==> src/rtl/snake_pkg.sv <==
// Shared scan-code constants and direction/state encodings for the PS/2 input path
// and the snake direction logic.
package snake_pkg;

  localparam logic [7:0] SC_UP    = 8'h75;
  localparam logic [7:0] SC_DOWN  = 8'h72;
  localparam logic [7:0] SC_LEFT  = 8'h6B;
  localparam logic [7:0] SC_RIGHT = 8'h74;
  localparam logic [7:0] SC_EXT   = 8'hE0;
  localparam logic [7:0] SC_BREAK = 8'hF0;

  typedef enum logic [1:0] {
    UP    = 2'b00,
    DOWN  = 2'b01,
    LEFT  = 2'b10,
    RIGHT = 2'b11
  } dir_t;

  typedef enum logic [1:0] {
    RX_IDLE   = 2'b00,
    RX_DATA   = 2'b01,
    RX_PARITY = 2'b10,
    RX_STOP   = 2'b11
  } rx_state_t;

  function automatic logic is_arrow(input logic [7:0] sc);
    return (sc == SC_UP) || (sc == SC_DOWN) || (sc == SC_LEFT) || (sc == SC_RIGHT);
  endfunction

  function automatic dir_t arrow_dir(input logic [7:0] sc);
    case (sc)
      SC_DOWN:  return DOWN;
      SC_LEFT:  return LEFT;
      SC_RIGHT: return RIGHT;
      default:  return UP;
    endcase
  endfunction

endpackage

==> src/rtl/ps2_frame_rx.sv <==
// PS/2 byte receiver: input synchronizers, clock glitch filter, 11-bit frame FSM
// and an inactivity timeout that abandons partial frames.
module ps2_frame_rx
  import snake_pkg::*;
#(
  parameter int FILTER_LEN     = 4,
  parameter int TIMEOUT_CYCLES = 50000
) (
  input  logic       clk,
  input  logic       reset,
  input  logic       ps2_clk,
  input  logic       ps2_data,
  output logic [7:0] rx_byte,
  output logic       rx_valid,
  output logic       rx_err,
  output rx_state_t  rx_state
);

  localparam int FW = $clog2(FILTER_LEN + 1);
  localparam int TW = $clog2(TIMEOUT_CYCLES + 1);

  logic          clk_meta_q, clk_sync_q, dat_meta_q, dat_sync_q;
  logic          filt_q, filt_d;
  logic [FW-1:0] flt_cnt_q, flt_cnt_d;
  logic          fall;
  rx_state_t     state_q, state_d;
  logic [2:0]    bit_cnt_q, bit_cnt_d;
  logic [7:0]    shift_q, shift_d;
  logic          par_q, par_d;
  logic [TW-1:0] tmo_q, tmo_d;
  logic [7:0]    byte_q, byte_d;
  logic          valid_q, valid_d;
  logic          err_q, err_d;

  // Filtered clock flips only once the synchronized level has disagreed with it
  // for FILTER_LEN consecutive samples; the flip cycle to 0 is the sampling edge.
  always_comb begin
    filt_d    = filt_q;
    flt_cnt_d = '0;
    fall      = 1'b0;
    if (clk_sync_q != filt_q) begin
      if (flt_cnt_q == FW'(FILTER_LEN - 1)) begin
        filt_d = clk_sync_q;
        fall   = filt_q;
      end else begin
        flt_cnt_d = flt_cnt_q + 1'b1;
      end
    end
  end

  always_comb begin
    state_d   = state_q;
    bit_cnt_d = bit_cnt_q;
    shift_d   = shift_q;
    par_d     = par_q;
    byte_d    = byte_q;
    valid_d   = 1'b0;
    err_d     = 1'b0;

    if (state_q == RX_IDLE || fall) tmo_d = '0;
    else if (tmo_q != TW'(TIMEOUT_CYCLES)) tmo_d = tmo_q + 1'b1;
    else tmo_d = tmo_q;

    if (state_q != RX_IDLE && tmo_q == TW'(TIMEOUT_CYCLES)) begin
      state_d = RX_IDLE;
      err_d   = 1'b1;
    end else if (fall) begin
      case (state_q)
        RX_IDLE: begin
          if (!dat_sync_q) begin
            state_d   = RX_DATA;
            bit_cnt_d = 3'd0;
          end
        end
        RX_DATA: begin
          shift_d   = {dat_sync_q, shift_q[7:1]};
          bit_cnt_d = bit_cnt_q + 3'd1;
          if (bit_cnt_q == 3'd7) state_d = RX_PARITY;
        end
        RX_PARITY: begin
          par_d   = dat_sync_q;
          state_d = RX_STOP;
        end
        RX_STOP: begin
          state_d = RX_IDLE;
          if (dat_sync_q && (^{shift_q, par_q})) begin
            byte_d  = shift_q;
            valid_d = 1'b1;
          end else begin
            err_d = 1'b1;
          end
        end
        default: state_d = RX_IDLE;
      endcase
    end
  end

  always_ff @(posedge clk) begin
    if (reset) begin
      clk_meta_q <= 1'b1;
      clk_sync_q <= 1'b1;
      dat_meta_q <= 1'b1;
      dat_sync_q <= 1'b1;
      filt_q     <= 1'b1;
      flt_cnt_q  <= '0;
      state_q    <= RX_IDLE;
      bit_cnt_q  <= 3'd0;
      shift_q    <= 8'h00;
      par_q      <= 1'b0;
      tmo_q      <= '0;
      byte_q     <= 8'h00;
      valid_q    <= 1'b0;
      err_q      <= 1'b0;
    end else begin
      clk_meta_q <= ps2_clk;
      clk_sync_q <= clk_meta_q;
      dat_meta_q <= ps2_data;
      dat_sync_q <= dat_meta_q;
      filt_q     <= filt_d;
      flt_cnt_q  <= flt_cnt_d;
      state_q    <= state_d;
      bit_cnt_q  <= bit_cnt_d;
      shift_q    <= shift_d;
      par_q      <= par_d;
      tmo_q      <= tmo_d;
      byte_q     <= byte_d;
      valid_q    <= valid_d;
      err_q      <= err_d;
    end
  end

  assign rx_byte  = byte_q;
  assign rx_valid = valid_q;
  assign rx_err   = err_q;
  assign rx_state = state_q;

endmodule

==> src/rtl/ps2_move_decoder.sv <==
// Turns received PS/2 bytes into single turn pulses: tracks the break prefix and
// per-arrow held flags so typematic repeats do not retrigger a turn.
module ps2_move_decoder
  import snake_pkg::*;
#(
  parameter int FILTER_LEN     = 4,
  parameter int TIMEOUT_CYCLES = 50000
) (
  input  logic       clk,
  input  logic       reset,
  input  logic       ps2_clk,
  input  logic       ps2_data,
  output logic [2:1] move,
  output logic [1:0] dir_code,
  output logic       dir_valid,
  output logic [7:0] scan_code,
  output logic       scan_valid,
  output logic       frame_err,
  output rx_state_t  rx_state
);

  logic [7:0] rx_byte;
  logic       rx_valid;

  ps2_frame_rx #(
    .FILTER_LEN    (FILTER_LEN),
    .TIMEOUT_CYCLES(TIMEOUT_CYCLES)
  ) u_rx (
    .clk     (clk),
    .reset   (reset),
    .ps2_clk (ps2_clk),
    .ps2_data(ps2_data),
    .rx_byte (rx_byte),
    .rx_valid(rx_valid),
    .rx_err  (frame_err),
    .rx_state(rx_state)
  );

  logic       ext_q, ext_d;
  logic       brk_q, brk_d;
  logic [3:0] held_q, held_d;
  logic [2:1] move_q, move_d;
  dir_t       dir_code_q, dir_code_d;
  logic       dir_valid_q, dir_valid_d;
  dir_t       key;

  // The E0 prefix is tracked but arrows act identically with or without it.
  always_comb begin
    ext_d       = ext_q;
    brk_d       = brk_q;
    held_d      = held_q;
    move_d      = 2'b00;
    dir_valid_d = 1'b0;
    dir_code_d  = dir_code_q;
    key         = arrow_dir(rx_byte);
    if (rx_valid) begin
      if (rx_byte == SC_EXT) begin
        ext_d = 1'b1;
      end else if (rx_byte == SC_BREAK) begin
        brk_d = 1'b1;
      end else begin
        ext_d = 1'b0;
        brk_d = 1'b0;
        if (is_arrow(rx_byte)) begin
          if (brk_q) begin
            held_d[key] = 1'b0;
          end else if (!held_q[key]) begin
            held_d[key] = 1'b1;
            dir_valid_d = 1'b1;
            dir_code_d  = key;
            move_d      = (key == UP || key == LEFT) ? 2'b01 : 2'b10;
          end
        end
      end
    end
  end

  always_ff @(posedge clk) begin
    if (reset) begin
      ext_q       <= 1'b0;
      brk_q       <= 1'b0;
      held_q      <= 4'b0000;
      move_q      <= 2'b00;
      dir_code_q  <= DOWN;
      dir_valid_q <= 1'b0;
    end else begin
      ext_q       <= ext_d;
      brk_q       <= brk_d;
      held_q      <= held_d;
      move_q      <= move_d;
      dir_code_q  <= dir_code_d;
      dir_valid_q <= dir_valid_d;
    end
  end

  assign move       = move_q;
  assign dir_code   = dir_code_q;
  assign dir_valid  = dir_valid_q;
  assign scan_code  = rx_byte;
  assign scan_valid = rx_valid;

endmodule

==> config.mk <==
export PLATFORM = asap7
export DESIGN_NAME = ps2_move_decoder
export DESIGN_NICKNAME = d
export VERILOG_FILES = /design/src/rtl/snake_pkg.sv /design/src/rtl/ps2_frame_rx.sv /design/src/rtl/ps2_move_decoder.sv
export SDC_FILE = /design/constraint.sdc
export NUM_CORES = 1
export LEC_CHECK = 0
export ABC_AREA = 1
export ABC_CLOCK_PERIOD_IN_PS = 280
export BUFFER_PORTS_ARGS = -buffer_cell BUFx2_ASAP7_75t_R
export CAP_MARGIN = 30
export CORE_UTILIZATION = 55
export CORNER = TC
export DETAILED_ROUTE_END_ITERATION = 8
export HOLD_SLACK_MARGIN = 6.0
export PLACE_DENSITY = 0.78
export SKIP_LAST_GASP = 1
export SYNTH_ARGS = -nofsm -noshare
export SYNTH_HDL_FRONTEND = slang
export SYNTH_SLANG_ARGS = --single-unit
==> constraint.sdc <==
# times in ps, capacitances in fF
create_clock -name clk -period 280 [get_ports clk]
set_input_delay 28 -clock clk [delete_from_list [all_inputs] [get_ports clk]]
set_output_delay 28 -clock clk [all_outputs]
set_load 1 [all_outputs]
==> asap7_excerpts/config.mk <==
# Some lines of asap7/config.mk
# The design's config.mk overrides what is set with ?=.
export DONT_USE_CELLS          = *x1p*_ASAP7* *xp*_ASAP7*
export DONT_USE_CELLS          += SDF* ICG*
export IO_PLACER_H             ?= M4
export IO_PLACER_V             ?= M5
export PLACE_DENSITY ?= 0.60
export MIN_ROUTING_LAYER       ?= M2
export MIN_CLK_ROUTING_LAYER   ?= M4
export MAX_ROUTING_LAYER       ?= M7
==> asap7_excerpts/tech.lef <==
# Some lines of asap7/lef/asap7_tech_1x_201209.lef
LAYER M2
  TYPE ROUTING ;
  DIRECTION HORIZONTAL ;
  WIDTH 0.018 ;
  PITCH 0.045 0.036 ;
END M2
LAYER M3
  TYPE ROUTING ;
  DIRECTION VERTICAL ;
  PITCH 0.036 ;
  WIDTH 0.018 ;
END M3
LAYER M4
  TYPE ROUTING ;
  DIRECTION HORIZONTAL ;
  PITCH 0.048 ;
  WIDTH 0.024 ;
END M4
LAYER M5
  TYPE ROUTING ;
  DIRECTION VERTICAL ;
  PITCH 0.048 ;
  WIDTH 0.024 ;
END M5
LAYER M6
  TYPE ROUTING ;
  DIRECTION HORIZONTAL ;
  PITCH 0.064 ;
  WIDTH 0.032 ;
END M6
LAYER M7
  TYPE ROUTING ;
  DIRECTION VERTICAL ;
  PITCH 0.064 ;
  WIDTH 0.032 ;
  TYPE ROUTING ;
  DIRECTION VERTICAL ;
END M7
# Some lines of asap7/lef/asap7sc7p5t_28_R_1x_220121a.lef
SITE asap7sc7p5t
  CLASS CORE ;
  SIZE 0.054 BY 0.270 ;
END asap7sc7p5t
==> asap7_excerpts/setRC.tcl <==
# Some lines of asap7/setRC.tcl
# kohm/um and fF/um, for estimates until the routed wires are extracted.
set_layer_rc -layer M2 -resistance 4.62311E-02 -capacitance 1.84542E-01
set_layer_rc -layer M3 -resistance 3.63251E-02 -capacitance 1.53955E-01
set_layer_rc -layer M4 -resistance 2.03083E-02 -capacitance 1.89434E-01
set_layer_rc -layer M5 -resistance 1.93005E-02 -capacitance 1.71593E-01
set_layer_rc -layer M6 -resistance 1.18619E-02 -capacitance 1.76146E-01
set_layer_rc -layer M7 -resistance 1.25311E-02 -capacitance 1.47030E-01
set_wire_rc -signal -resistance 3.23151E-02 -capacitance 1.73323E-01
set_wire_rc -clock -resistance 5.13971E-02 -capacitance 1.44549E-01
==> asap7_excerpts/cells.lib <==
/* Parts of the Liberty data used for synthesis and timing (excerpt, values as in the source).
   Cells: for some kinds of gate, the type with the most instances after synthesis (run 1). Some
   cells of the worst setup path after synthesis (run 1) are included. Delay tables are given for
   some arcs of that path, cut to the rows and columns near its slews and loads. The other tables
   are samples, cut to their first index points. All files have the units and conditions of the
   first. Other cells, attributes and tables are omitted. */
/* asap7/lib/NLDM/asap7sc7p5t_INVBUF_RVT_TT_nldm_220122.lib.gz */
library (asap7sc7p5t_INVBUF_RVT_TT_nldm_211120) {
  delay_model : table_lookup;
  capacitive_load_unit (1,ff);
  leakage_power_unit : "1pW";
  time_unit : "1ps";
  voltage_unit : "1V";
  nom_temperature : 25;
  nom_voltage : 0.7;
  operating_conditions (PVT_0P7V_25C) {
    process : 1;
    temperature : 25;
    voltage : 0.7;
  }
  lu_table_template (delay_template_7x7_x1) {
    variable_1 : input_net_transition;
    variable_2 : total_output_net_capacitance;
  }
  cell (INVx1_ASAP7_75t_R) {
    area : 0.04374;
    leakage_power () {
      value : 51.1588;
    }
    pin (Y) {
      direction : output;
      function : "!A";
    }
    pin (A) {
      direction : input;
      capacitance : 0.619928;
    }
  }
  cell (INVx4_ASAP7_75t_R) {
    area : 0.08748;
    pin (Y) {
      direction : output;
      function : "!A";
      timing () {
        related_pin : "A";
        timing_sense : negative_unate;
        timing_type : combinational;
        cell_fall (delay_template_7x7_x1) {
          index_1 ("20, 40, 80, 160");
          index_2 ("2.88, 5.76");
          values ( \
            "9.68742, 13.0611", \
            "12.6876, 17.405", \
            "16.5167, 23.0462", \
            "21.3209, 30.2569" \
          );
        }
      }
    }
    pin (A) {
      direction : input;
      capacitance : 2.33645;
    }
  }
}
/* asap7/lib/NLDM/asap7sc7p5t_OA_RVT_TT_nldm_211120.lib.gz */
library (asap7sc7p5t_OA_RVT_TT_nldm_211120) {
  lu_table_template (delay_template_7x7_x1) {
    variable_1 : input_net_transition;
    variable_2 : total_output_net_capacitance;
  }
  cell (OAI21x1_ASAP7_75t_R) {
    area : 0.11664;
    leakage_power () {
      value : 140.085;
    }
    pin (Y) {
      direction : output;
      function : "(!A1 * !A2) + (!B)";
      timing () {
        related_pin : "A1";
        timing_sense : negative_unate;
        timing_type : combinational;
        cell_rise (delay_template_7x7_x1) {
          index_1 ("5, 10, 20, 40");
          index_2 ("2.88, 5.76, 11.52");
          values ( \
            "18.8372, 30.0249, 52.3277", \
            "20.4185, 31.5702, 53.9106", \
            "23.7343, 34.8714, 57.1136", \
            "30.292, 41.7025, 63.7443" \
          );
        }
      }
    }
    pin (A1) {
      direction : input;
      capacitance : 1.1124;
    }
    pin (A2) {
      direction : input;
      capacitance : 0.952497;
    }
    pin (B) {
      direction : input;
      capacitance : 1.25069;
    }
  }
}
/* asap7/lib/NLDM/asap7sc7p5t_SEQ_RVT_TT_nldm_220123.lib */
library (asap7sc7p5t_SEQ_RVT_TT_nldm_220123) {
  lu_table_template (delay_template_7x7) {
    variable_1 : input_net_transition;
    variable_2 : total_output_net_capacitance;
  }
  power_lut_template (passive_power_template_7x1) {
    variable_1 : input_transition_time;
  }
  cell (DFFHQNx1_ASAP7_75t_R) {
    area : 0.2916;
    leakage_power () {
      value : 229.737;
    }
    pin (QN) {
      direction : output;
      function : "IQN";
      timing () {
        related_pin : "CLK";
        timing_sense : non_unate;
        timing_type : rising_edge;
        cell_fall (delay_template_7x7) {
          index_1 ("5, 10");
          index_2 ("5.76, 11.52, 23.04");
          values ( \
            "71.3712, 92.0028, 130.155", \
            "73.1098, 93.7363, 131.906" \
          );
        }
      }
    }
    pin (CLK) {
      direction : input;
      capacitance : 0.474736;
      internal_power () {
        when : "(!D * !QN)";
        fall_power (passive_power_template_7x1) {
          index_1 ("5, 10, 20");
          values ( \
            "0.573837, 0.570405, 0.564506" \
          );
        }
      }
    }
    pin (D) {
      direction : input;
      capacitance : 0.558822;
    }
    ff (IQN,IQNN) {
      clocked_on : "CLK";
      next_state : "!D";
    }
  }
}
/* asap7/lib/NLDM/asap7sc7p5t_SIMPLE_RVT_TT_nldm_211120.lib.gz */
library (asap7sc7p5t_SIMPLE_RVT_TT_nldm_211120) {
  lu_table_template (delay_template_7x7_x1) {
    variable_1 : input_net_transition;
    variable_2 : total_output_net_capacitance;
  }
  cell (NAND2x1_ASAP7_75t_R) {
    area : 0.08748;
    leakage_power () {
      value : 91.2355;
    }
    pin (Y) {
      direction : output;
      function : "(!A) + (!B)";
      timing () {
        related_pin : "A";
        timing_sense : negative_unate;
        timing_type : combinational;
        cell_rise (delay_template_7x7_x1) {
          index_1 ("40, 80, 160");
          index_2 ("1.44, 2.88");
          values ( \
            "25.3203, 32.1452", \
            "34.8475, 43.9521", \
            "48.1528, 60.5689" \
          );
        }
      }
    }
    pin (A) {
      direction : input;
      capacitance : 0.990183;
    }
    pin (B) {
      direction : input;
      capacitance : 0.990331;
    }
  }
  cell (NAND3x1_ASAP7_75t_R) {
    area : 0.16038;
    pin (Y) {
      direction : output;
      function : "(!A) + (!B) + (!C)";
      timing () {
        related_pin : "A";
        timing_sense : negative_unate;
        timing_type : combinational;
        cell_rise (delay_template_7x7_x1) {
          index_1 ("10, 20, 40, 80");
          index_2 ("1.44, 2.88, 5.76, 11.52");
          values ( \
            "14.5689, 20.5383, 32.164, 55.0743", \
            "18.0417, 23.9237, 35.6687, 58.6012", \
            "24.0707, 31.2752, 42.906, 65.9822", \
            "32.7135, 42.4809, 57.1738, 81.1488" \
          );
        }
      }
    }
    pin (A) {
      direction : input;
      capacitance : 1.29358;
    }
    pin (B) {
      direction : input;
      capacitance : 1.26033;
    }
    pin (C) {
      direction : input;
      capacitance : 1.208;
    }
  }
  cell (NOR2x1_ASAP7_75t_R) {
    area : 0.08748;
    leakage_power () {
      value : 82.0628;
    }
    pin (Y) {
      direction : output;
      function : "(!A * !B)";
      timing () {
        related_pin : "A";
        timing_sense : negative_unate;
        timing_type : combinational;
        cell_fall (delay_template_7x7_x1) {
          index_1 ("10, 20, 40");
          index_2 ("0.72, 1.44, 2.88");
          values ( \
            "10.4794, 12.9493, 17.715", \
            "13.661, 16.4268, 21.2972", \
            "18.1092, 21.9899, 28.065" \
          );
        }
      }
    }
    pin (A) {
      direction : input;
      capacitance : 1.00136;
    }
    pin (B) {
      direction : input;
      capacitance : 1.01718;
    }
  }
  cell (NOR2x2_ASAP7_75t_R) {
    area : 0.1458;
    pin (Y) {
      direction : output;
      function : "(!A * !B)";
      timing () {
        related_pin : "A";
        timing_sense : negative_unate;
        timing_type : combinational;
        cell_fall (delay_template_7x7_x1) {
          index_1 ("20, 40");
          index_2 ("2.88, 5.76, 11.52");
          values ( \
            "16.426, 21.2654, 30.7164", \
            "21.9103, 27.9938, 37.7915" \
          );
        }
      }
    }
    pin (A) {
      direction : input;
      capacitance : 1.93079;
    }
    pin (B) {
      direction : input;
      capacitance : 2.05083;
    }
  }
}
; ---- Cells and area after synthesis (run 1), for the excerpt's cell types
[synth_cell_usage]
columns = lib_cell, count, area_um2
row1 = DFFHQNx1, 58, 16.913
row2 = INVx1, 52, 2.274
row3 = NOR2x1, 45, 3.937
row4 = NAND2x1, 36, 3.149
row5 = OAI21x1, 24, 2.799
row6 = NAND3x1, 5, 0.802
row7 = NOR2x2, 4, 0.583
row8 = INVx4, 1, 0.087
row9 = types not in the excerpt (18), 156, 15.586
row10 = total, 381, 46.131

; ---- Worst setup path after synthesis (run 1), arc by arc
; No wires, ideal clock.
[synth_path_start]
path_kind = register to register
launch_clk_at_ps = 0.0
[synth_path_arcs]
columns = lib_cell, pins, edges, in_slew_ps, fanout, load_cap_fF, arc_delay_ps
row1 = DFFHQNx1, CLK -> QN, rise -> fall, 0.0, 5, 5.80, 69.8
row2 = NAND2x1, A -> Y, fall -> rise, 53.4, 2, 1.93, 31.1
row3 = NOR2x1, A -> Y, rise -> fall, 33.6, 1, 1.10, 18.5
row4 = OAI21x1, A1 -> Y, fall -> rise, 18.6, 7, 7.50, 41.1
row5 = NAND3x1, A -> Y, rise -> fall, 71.2, 2, 1.82, 22.0
row6 = NAND3x1, A -> Y, fall -> rise, 28.7, 2, 2.48, 25.4
row7 = NOR2x2, A -> Y, rise -> fall, 35.1, 3, 3.60, 22.0
row8 = NAND3x1, A -> Y, fall -> rise, 23.2, 2, 3.29, 26.7
row9 = INVx4, A -> Y, rise -> fall, 49.8, 2, 2.60, 13.1
row10 = NOR2x2, B -> Y, fall -> rise, 14.7, 1, 0.56, 9.1
[synth_capture]
t_arrival_ps = 278.8
t_required_ps = 259.9
path_slack_ps = -18.9

==> flow_metrics.env, run 1 <==
export IMPL_cts_tree="built"
export IMPL_die_x_um=11.2
export IMPL_wirelength_um=756
export IMPL_detail_route_first_pass_iterations=4
export IMPL_crit_required_ps=327
export IMPL_fin_worst_skew_ps=6.07
export IMPL_startpoint_type="flop"
export IMPL_synth_fp_nets=385
export IMPL_io_pins=21
export IMPL_dr_total_vias=3174
export IMPL_finalSetupViolations=15
export IMPL_synth_cell_types=26
export IMPL_io_buffer_count=20
export IMPL_vias_per_cell=6.01
export IMPL_start_util_pct=56.7
export IMPL_grt_overflow_total=0
export IMPL_remaining_drc_errors=0
export IMPL_clock_latency_ps=62
export IMPL_num_rows=33
export IMPL_yosys_warnings=1
export IMPL_numClockSinks=58
export IMPL_outcome="finished with violations"
export IMPL_slew_headroom_pct=69.8
export IMPL_grt_usage_pct=7.99
export IMPL_synth_area_leaders="DFFHQNx1 (37%), NOR2x1 (8.5%), NAND2x1 (6.8%), OAI21x1 (6.1%), AOI21x1 (5.1%)"
export IMPL_hold_slack_ps=17.3
export IMPL_num_antenna_cells=0
export IMPL_synth_top_area_share_pct=36.7
export IMPL_crit_path_end_kind="flop"
export IMPL_hold_viol=0
export IMPL_rsz0062_at_grt="true"
export IMPL_cts_max_path_buffers=2
export IMPL_clk_pin_slew_ps=33
export IMPL_areaGrowthSynthToFinish_pct=21.4
export IMPL_slew_violations=0
export IMPL_finalNonFillerCells=528
export IMPL_cp_arrival_ps=346
export IMPL_ant_nets=0
export IMPL_yosys_area_top_type="DFFHQNx1"
export IMPL_max_freq_ghz=3.35
export IMPL_grt_pass1_wl_mm=1.29
export IMPL_powerDensity_nw_per_um2=7910
export IMPL_yosys_register_bits=58
export IMPL_hpwl_um=561
export IMPL_avgSynthCellArea_um2=0.121
export IMPL_dp_slack_ps=-19.0
export IMPL_crit_family="simple AND/OR/NAND/NOR gates"
export IMPL_crit_type="flop to flop"
export IMPL_layout_setup_ws_ps=-18.8
export IMPL_hold_class="input port to flop"
export IMPL_core_area_um2=81.3
export IMPL_grt_pass1_vias=3078
export IMPL_dp_cells=502
export IMPL_cts_root_buf="BUFx2"
export IMPL_seqCellArea_um2=16.9
export IMPL_tightest_slew_ps=96.7
export IMPL_multi_input_area_um2=25.9
export IMPL_cp_slowest_cell="DFFHQNx2"
export IMPL_critPathMaxFanout=6
export IMPL_drtIter0Drc=72
export IMPL_tns_ps=-158
export IMPL_max_cap_violations=0
export IMPL_cts_max_level=3
export IMPL_numCtsBuffers=9
export IMPL_crit_top_cell="NAND2x1"
export IMPL_cp_cell_sequence="INVx2 -> NOR2x1 -> NAND2x1 -> NOR2x1 -> INVx2 -> NAND2x2 -> OAI21x1 -> NAND2x1 -> NOR2x2 -> BUFx6f -> NAND2x1 -> OAI21x1"
export IMPL_fin_nets=462
export IMPL_cpPeakStageDelay_ps=84
export IMPL_fp_dieH_um=11.2
export IMPL_drive_above_1_share_pct=36.6
export IMPL_min_period_ps=299
export IMPL_ys_seq_area_share_pct=36.7
export IMPL_routedWlPerCell_um=1.43
export IMPL_die_area_um2=125
export IMPL_grt_max_degree=23
export IMPL_path_buf_inv=3
export IMPL_syn_area_um2=46.1
export IMPL_p_leak_nw=60.5
export IMPL_gp_congestion=0.517
export IMPL_synthCells=381
export IMPL_fill_cells=429
export IMPL_max_vdd_ir_drop_mv=2.53
export IMPL_finalCritPeriodShare_pct=107
export IMPL_violations="negative setup slack"
[power by group]
| part | internal, mW | leakage (nW) | switching, mW | total (mW) |
|---|---|---|---|---|
| combinational | 0.00361 | 45.6 | 0.00687 | 0.0105 |
| sequential | 0.244 | 12.8 | 0.000635 | 0.244 |
| clock | 0.0952 | 2.05 | 0.0929 | 0.188 |
| total | 0.343 | 60.5 | 0.100 | 0.443 |
[Yosys cell counts]
cell and instances:
NOR2x2 4, BUFx3 1, INVx4 1, AOI21x1 20, OR4x1 8, NAND2x2 3, XOR2x2 11, INVx2 8
BUFx2 7, BUFx8 1, AND3x1 22, NOR2x1 45, NOR3x1 2, NAND2x1 36, AND2x2 23, DFFHQNx1 58
OA21x2 9, INVx5 2, NAND3x1 5, AND4x1 6, OR2x2 5, OAI21x1 24, BUFx6f 2, AO21x1 22
OR3x1 4, INVx1 52
[layout make-up]
cell class | count | area share, %
Inverter | 63 | 5.49
Tap cell | 66 | 3.44
Sequential cell | 58 | 30.3
Clock inverter | 2 | 0.312
Multi-Input combinational cell | 251 | 46.2
Timing Repair Buffer | 75 | 11.7
Clock buffer | 13 | 2.63
[flip-flops by register name (all words and copies together) (netlist names), 2 cells and up]
| signal | count |
|---|---|
| u_rx.rx_state | 2 |
| u_rx.tmo_q | 16 |
| dir_code | 2 |
| u_rx.flt_cnt_q | 3 |
| held_q | 4 |
| u_rx.bit_cnt_q | 3 |
| u_rx.shift_q | 8 |
| u_rx.rx_byte | 8 |
| move | 2 |
[cells in the final DEF, fill, tap and decap left out]
master | Yosys | layout
INVx3 | 0 | 1
INVx5 | 2 | 3
AOI21x1 | 20 | 20
OR4x1 | 8 | 8
NOR3x1 | 2 | 2
INVx2 | 8 | 11
AND4x2 | 0 | 1
INVx4 | 1 | 1
OAI21x1 | 24 | 24
AND4x1 | 6 | 5
AND3x2 | 0 | 1
BUFx2 | 7 | 34
BUFx6f | 2 | 6
AND2x4 | 0 | 2
OR2x2 | 5 | 5
AND3x1 | 22 | 21
NAND2x1 | 36 | 33
INVx1 | 52 | 49
NAND3x1 | 5 | 4
AO21x1 | 22 | 22
NAND3x2 | 0 | 1
DFFHQNx1 | 58 | 56
XOR2x2 | 11 | 11
OR3x1 | 4 | 4
BUFx10 | 0 | 4
DFFHQNx2 | 0 | 2
OA21x2 | 9 | 9
BUFx3 | 1 | 44
AND2x2 | 23 | 21
NOR2x2 | 4 | 4
NOR2x1 | 45 | 45
NAND2x2 | 3 | 8
[path summary, 6_finish.rpt]
path	start	end	slack, ps	cells past startpoint
max	u_rx.rx_byte[3]	held_q[2]	-19	12
min	ps2_clk	u_rx.clk_meta_q	17	4
max reg2reg	u_rx.rx_byte[3]	held_q[2]	-19	12
min reg2reg	u_rx.clk_meta_q	u_rx.clk_sync_q	43	1
[metrics by stage]
| stage | cell area, um2 | utilization, % | power, mW |
|---|---|---|---|
| 6_report | 56.0 | 68.9 | 0.443 |
| 3_5_place_dp | 53.0 | 65.2 | 0.265 |
| 3_3_place_gp | 53.0 | 65.2 | 0.265 |
| 5_1_grt | 56.0 | 68.9 | 0.453 |
| 4_1_cts | 55.5 | 68.3 | 0.444 |
| 2_1_floorplan | 46.4 | - | 0.263 |
[layer usage]
metal  vias to the layer above  track usage [%]  routed length [um]
M4                          24             2.09                  50
M6                           0                0                   0
M1                        1362                -                   -
M5                           0             2.99                  20
M7                           -                0                   0
M2                        1681             17.4                 300
M3                         107             16.3                 385
[worst register-to-register path: stages, from the launching register on]
cell      delay [ps]
DFFHQNx2          84
INVx2             17
NOR2x1            13
NAND2x1           20
NOR2x1            22
INVx2             17
NAND2x2           14
OAI21x1           11
NAND2x1           16
NOR2x2            18
BUFx6f            21
NAND2x1           15
OAI21x1           18
[cells by family (layout without fill, tap and decap cells)]
group           Yosys count  after routing  share of synthesized area [%]
simple gates            163            165                           33.3
buf+inv                  74            153                           8.88
flops                    58             58                           36.7
xor+xnor                 11             11                           3.82
compound gates           75             75                           17.3
[timing repair]
| item | CTS | global route |
|---|---|---|
| setup buffers | 3 | 1 |
| cloned | 2 | 1 |
| hold endpoints to repair | 2 | 0 |
| hold buffers | 4 | 0 |
| pin swaps | 9 | 11 |
| resized for setup | 2 | 7 |
| setup endpoints to repair | 16 | 33 |
Power figures use the tool's default switching activity.
==> run 2: changes to the inputs <==
CELL_PAD_IN_SITES_DETAIL_PLACEMENT = 0   (was unset)
CELL_PAD_IN_SITES_GLOBAL_PLACEMENT = 2   (was unset)
CORE_UTILIZATION = 36   (was 55)
CTS_CLUSTER_DIAMETER = 15   (was unset)
PLACE_DENSITY = unset   (was 0.78)
PLACE_DENSITY_LB_ADDON = 0.1   (was unset)
==> flow_metrics.env, run 2 (same netlist as run 1, synthesis figures left out) <==
export IMPL_hpwl_um=620
export IMPL_gp_congestion=0.518
export IMPL_tightest_slew_ps=101
export IMPL_io_pins=21
export IMPL_intPower_uw=409
export IMPL_startpoint_type="flop"
export IMPL_clk_pin_slew_ps=22
export IMPL_cpPeakStageDelay_ps=69
export IMPL_max_vdd_ir_drop_mv=4.23
export IMPL_finalCritPeriodShare_pct=106
export IMPL_grt_usage_pct=6.21
export IMPL_crit_top_cell="OAI21x1"
export IMPL_wirelength_um=841
export IMPL_hold_slack_ps=20.6
export IMPL_drive_above_1_share_pct=38.8
export IMPL_cts_tree="built"
export IMPL_finalSetupViolations=15
export IMPL_core_area_um2=125
export IMPL_detail_route_first_pass_iterations=3
export IMPL_dp_cells=527
export IMPL_cp_cell_sequence="BUFx6f -> NAND2x2 -> NOR2x1 -> OAI21x1 -> NOR2x1 -> OAI21x1 -> NAND2x1 -> NOR2x2 -> NAND3x2 -> BUFx3 -> OAI21x1"
export IMPL_grt_pass1_vias=3017
export IMPL_min_period_ps=297
export IMPL_clock_power_share_pct=50.3
export IMPL_power_share_switching_pct=20.6
export IMPL_critPathMaxFanout=6
export IMPL_routedWlPerCell_um=1.50
export IMPL_fp_dieH_um=13.3
export IMPL_num_antenna_cells=0
export IMPL_cts_max_level=3
export IMPL_largest_reg_flops=16
export IMPL_cp_slowest_cell="DFFHQNx2"
export IMPL_violations="negative setup slack"
export IMPL_fin_worst_skew_ps=4.05
export IMPL_finalNonFillerCells=559
export IMPL_drtIter0Drc=28
export IMPL_vias_per_cell=5.71
export IMPL_powerDensity_nw_per_um2=8780
export IMPL_p_leak_nw=64.7
export IMPL_grt_overflow_total=0
export IMPL_numCtsBuffers=9
export IMPL_cts_max_path_buffers=2
export IMPL_die_x_um=13.3
export IMPL_layout_setup_ws_ps=-16.7
export IMPL_num_rows=41
export IMPL_max_freq_ghz=3.37
export IMPL_hold_viol=0
export IMPL_crit_path_end_kind="flop"
export IMPL_start_util_pct=36.9
export IMPL_grt_pass1_wl_mm=1.38
export IMPL_max_cap_violations=0
export IMPL_dr_total_vias=3194
export IMPL_hold_class="input port to flop"
export IMPL_cts_root_buf="BUFx4"
export IMPL_remaining_drc_errors=0
export IMPL_numClockSinks=58
export IMPL_regMostFlops="u_rx.tmo_q"
export IMPL_fin_nets=476
export IMPL_cp_arrival_ps=347
export IMPL_layout_common_cells="BUFx3 (59), DFFHQNx1 (56), INVx1 (49), NOR2x1 (45), NAND2x1 (31)"
export IMPL_p_seq_share_pct=47.6
export IMPL_p_comb_share_pct=2.1
export IMPL_ant_nets=0
export IMPL_crit_required_ps=330
export IMPL_rsz0062_at_grt="true"
export IMPL_slew_violations=0
export IMPL_slew_headroom_pct=68.4
export IMPL_outcome="finished with violations"
export IMPL_grt_max_degree=23
export IMPL_io_buffer_count=20
export IMPL_crit_type="flop to flop"
export IMPL_areaGrowthSynthToFinish_pct=27.1
export IMPL_clock_latency_ps=62
export IMPL_die_area_um2=177
export IMPL_layout_commonest_cell="BUFx3"
export IMPL_p_sw_uw=106
-- run 2: cell count changes in the layout (fill, tap and decap cells not counted), moves of 3 or more --
cell / delta
BUFx3: +15
BUFx2: -9
BUFx4: +9
BUFx10: -3
-- run 2: worst paths after layout --
path                   startpoint              end  slack, ps  cells past startpoint
hold reg to reg   u_rx.clk_meta_q  u_rx.clk_sync_q         44                      1
setup reg to reg  u_rx.rx_byte[3]        held_q[0]        -17                     11
setup / recovery  u_rx.rx_byte[3]        held_q[0]        -17                     11
hold / removal           ps2_data  u_rx.dat_meta_q         21                      4
-- run 2: power by group through the flow --
stage	sequential, mW	clock [mW]	combinational (mW)
after global placement	0.255	0	0.00979
after detailed placement	0.255	0	0.00984
after global routing	0.245	0.271	0.0116
after floorplan	0.255	0	0.00826
after CTS	0.245	0.263	0.0109
final	0.245	0.259	0.0109
-- run 2: area by class of cell --
cell class,instances,area (um2)
fill,669,66.3
multi-input combinational,251,26.1
sequential,58,16.9
timing repair buffer,89,7.79
inverter,63,3.08
tap,82,2.39
clock buffer,15,2.30
clock inverter,1,0.0729
-- run 2: timing repair --
action	in CTS	in global routing
hold buffers	4	0
cloned	2	0
setup endpoints to repair	17	31
endpoints found under the hold margin	2	0
setup buffers	7	3
gates resized for setup	2	8
pin swaps	13	18
-- run 2: worst max-delay path, delay by kind of cell, from the launching register on --
family / cells / cell delay (ps)
AND/OR/NAND/NOR: 6 / 98
flip-flops: 1 / 69
AO/OA/AOI/OAI: 3 / 64
buffers and inverters: 2 / 50
-- run 2: metal layers --
layer  wire length (um)  global-route usage, %  share of wire (%)
M2                  378                   14.2                 45
M3                  398                   11.8                 47
M4                   42                   1.75                5.0
M5                   22                   2.78                2.6
M6                    0                      0                  0
M7                    0                      0                  0
-- run 2: metrics by stage --
step | utilization (%) | power (mW) | cell area, um2 | setup slack, ps | setup TNS, ps
global route | 46.9 | 0.527 | 58.7 | -30.3 | -327
global placement | 43.3 | 0.265 | 54.1 | -27.0 | -205
floorplan | - | 0.263 | 46.4 | -12.6 | -68.7
finish | 46.9 | 0.515 | 58.7 | -16.7 | -127
detailed placement | 43.3 | 0.265 | 54.1 | -25.5 | -216
CTS | 46.3 | 0.519 | 57.9 | -19.8 | -151
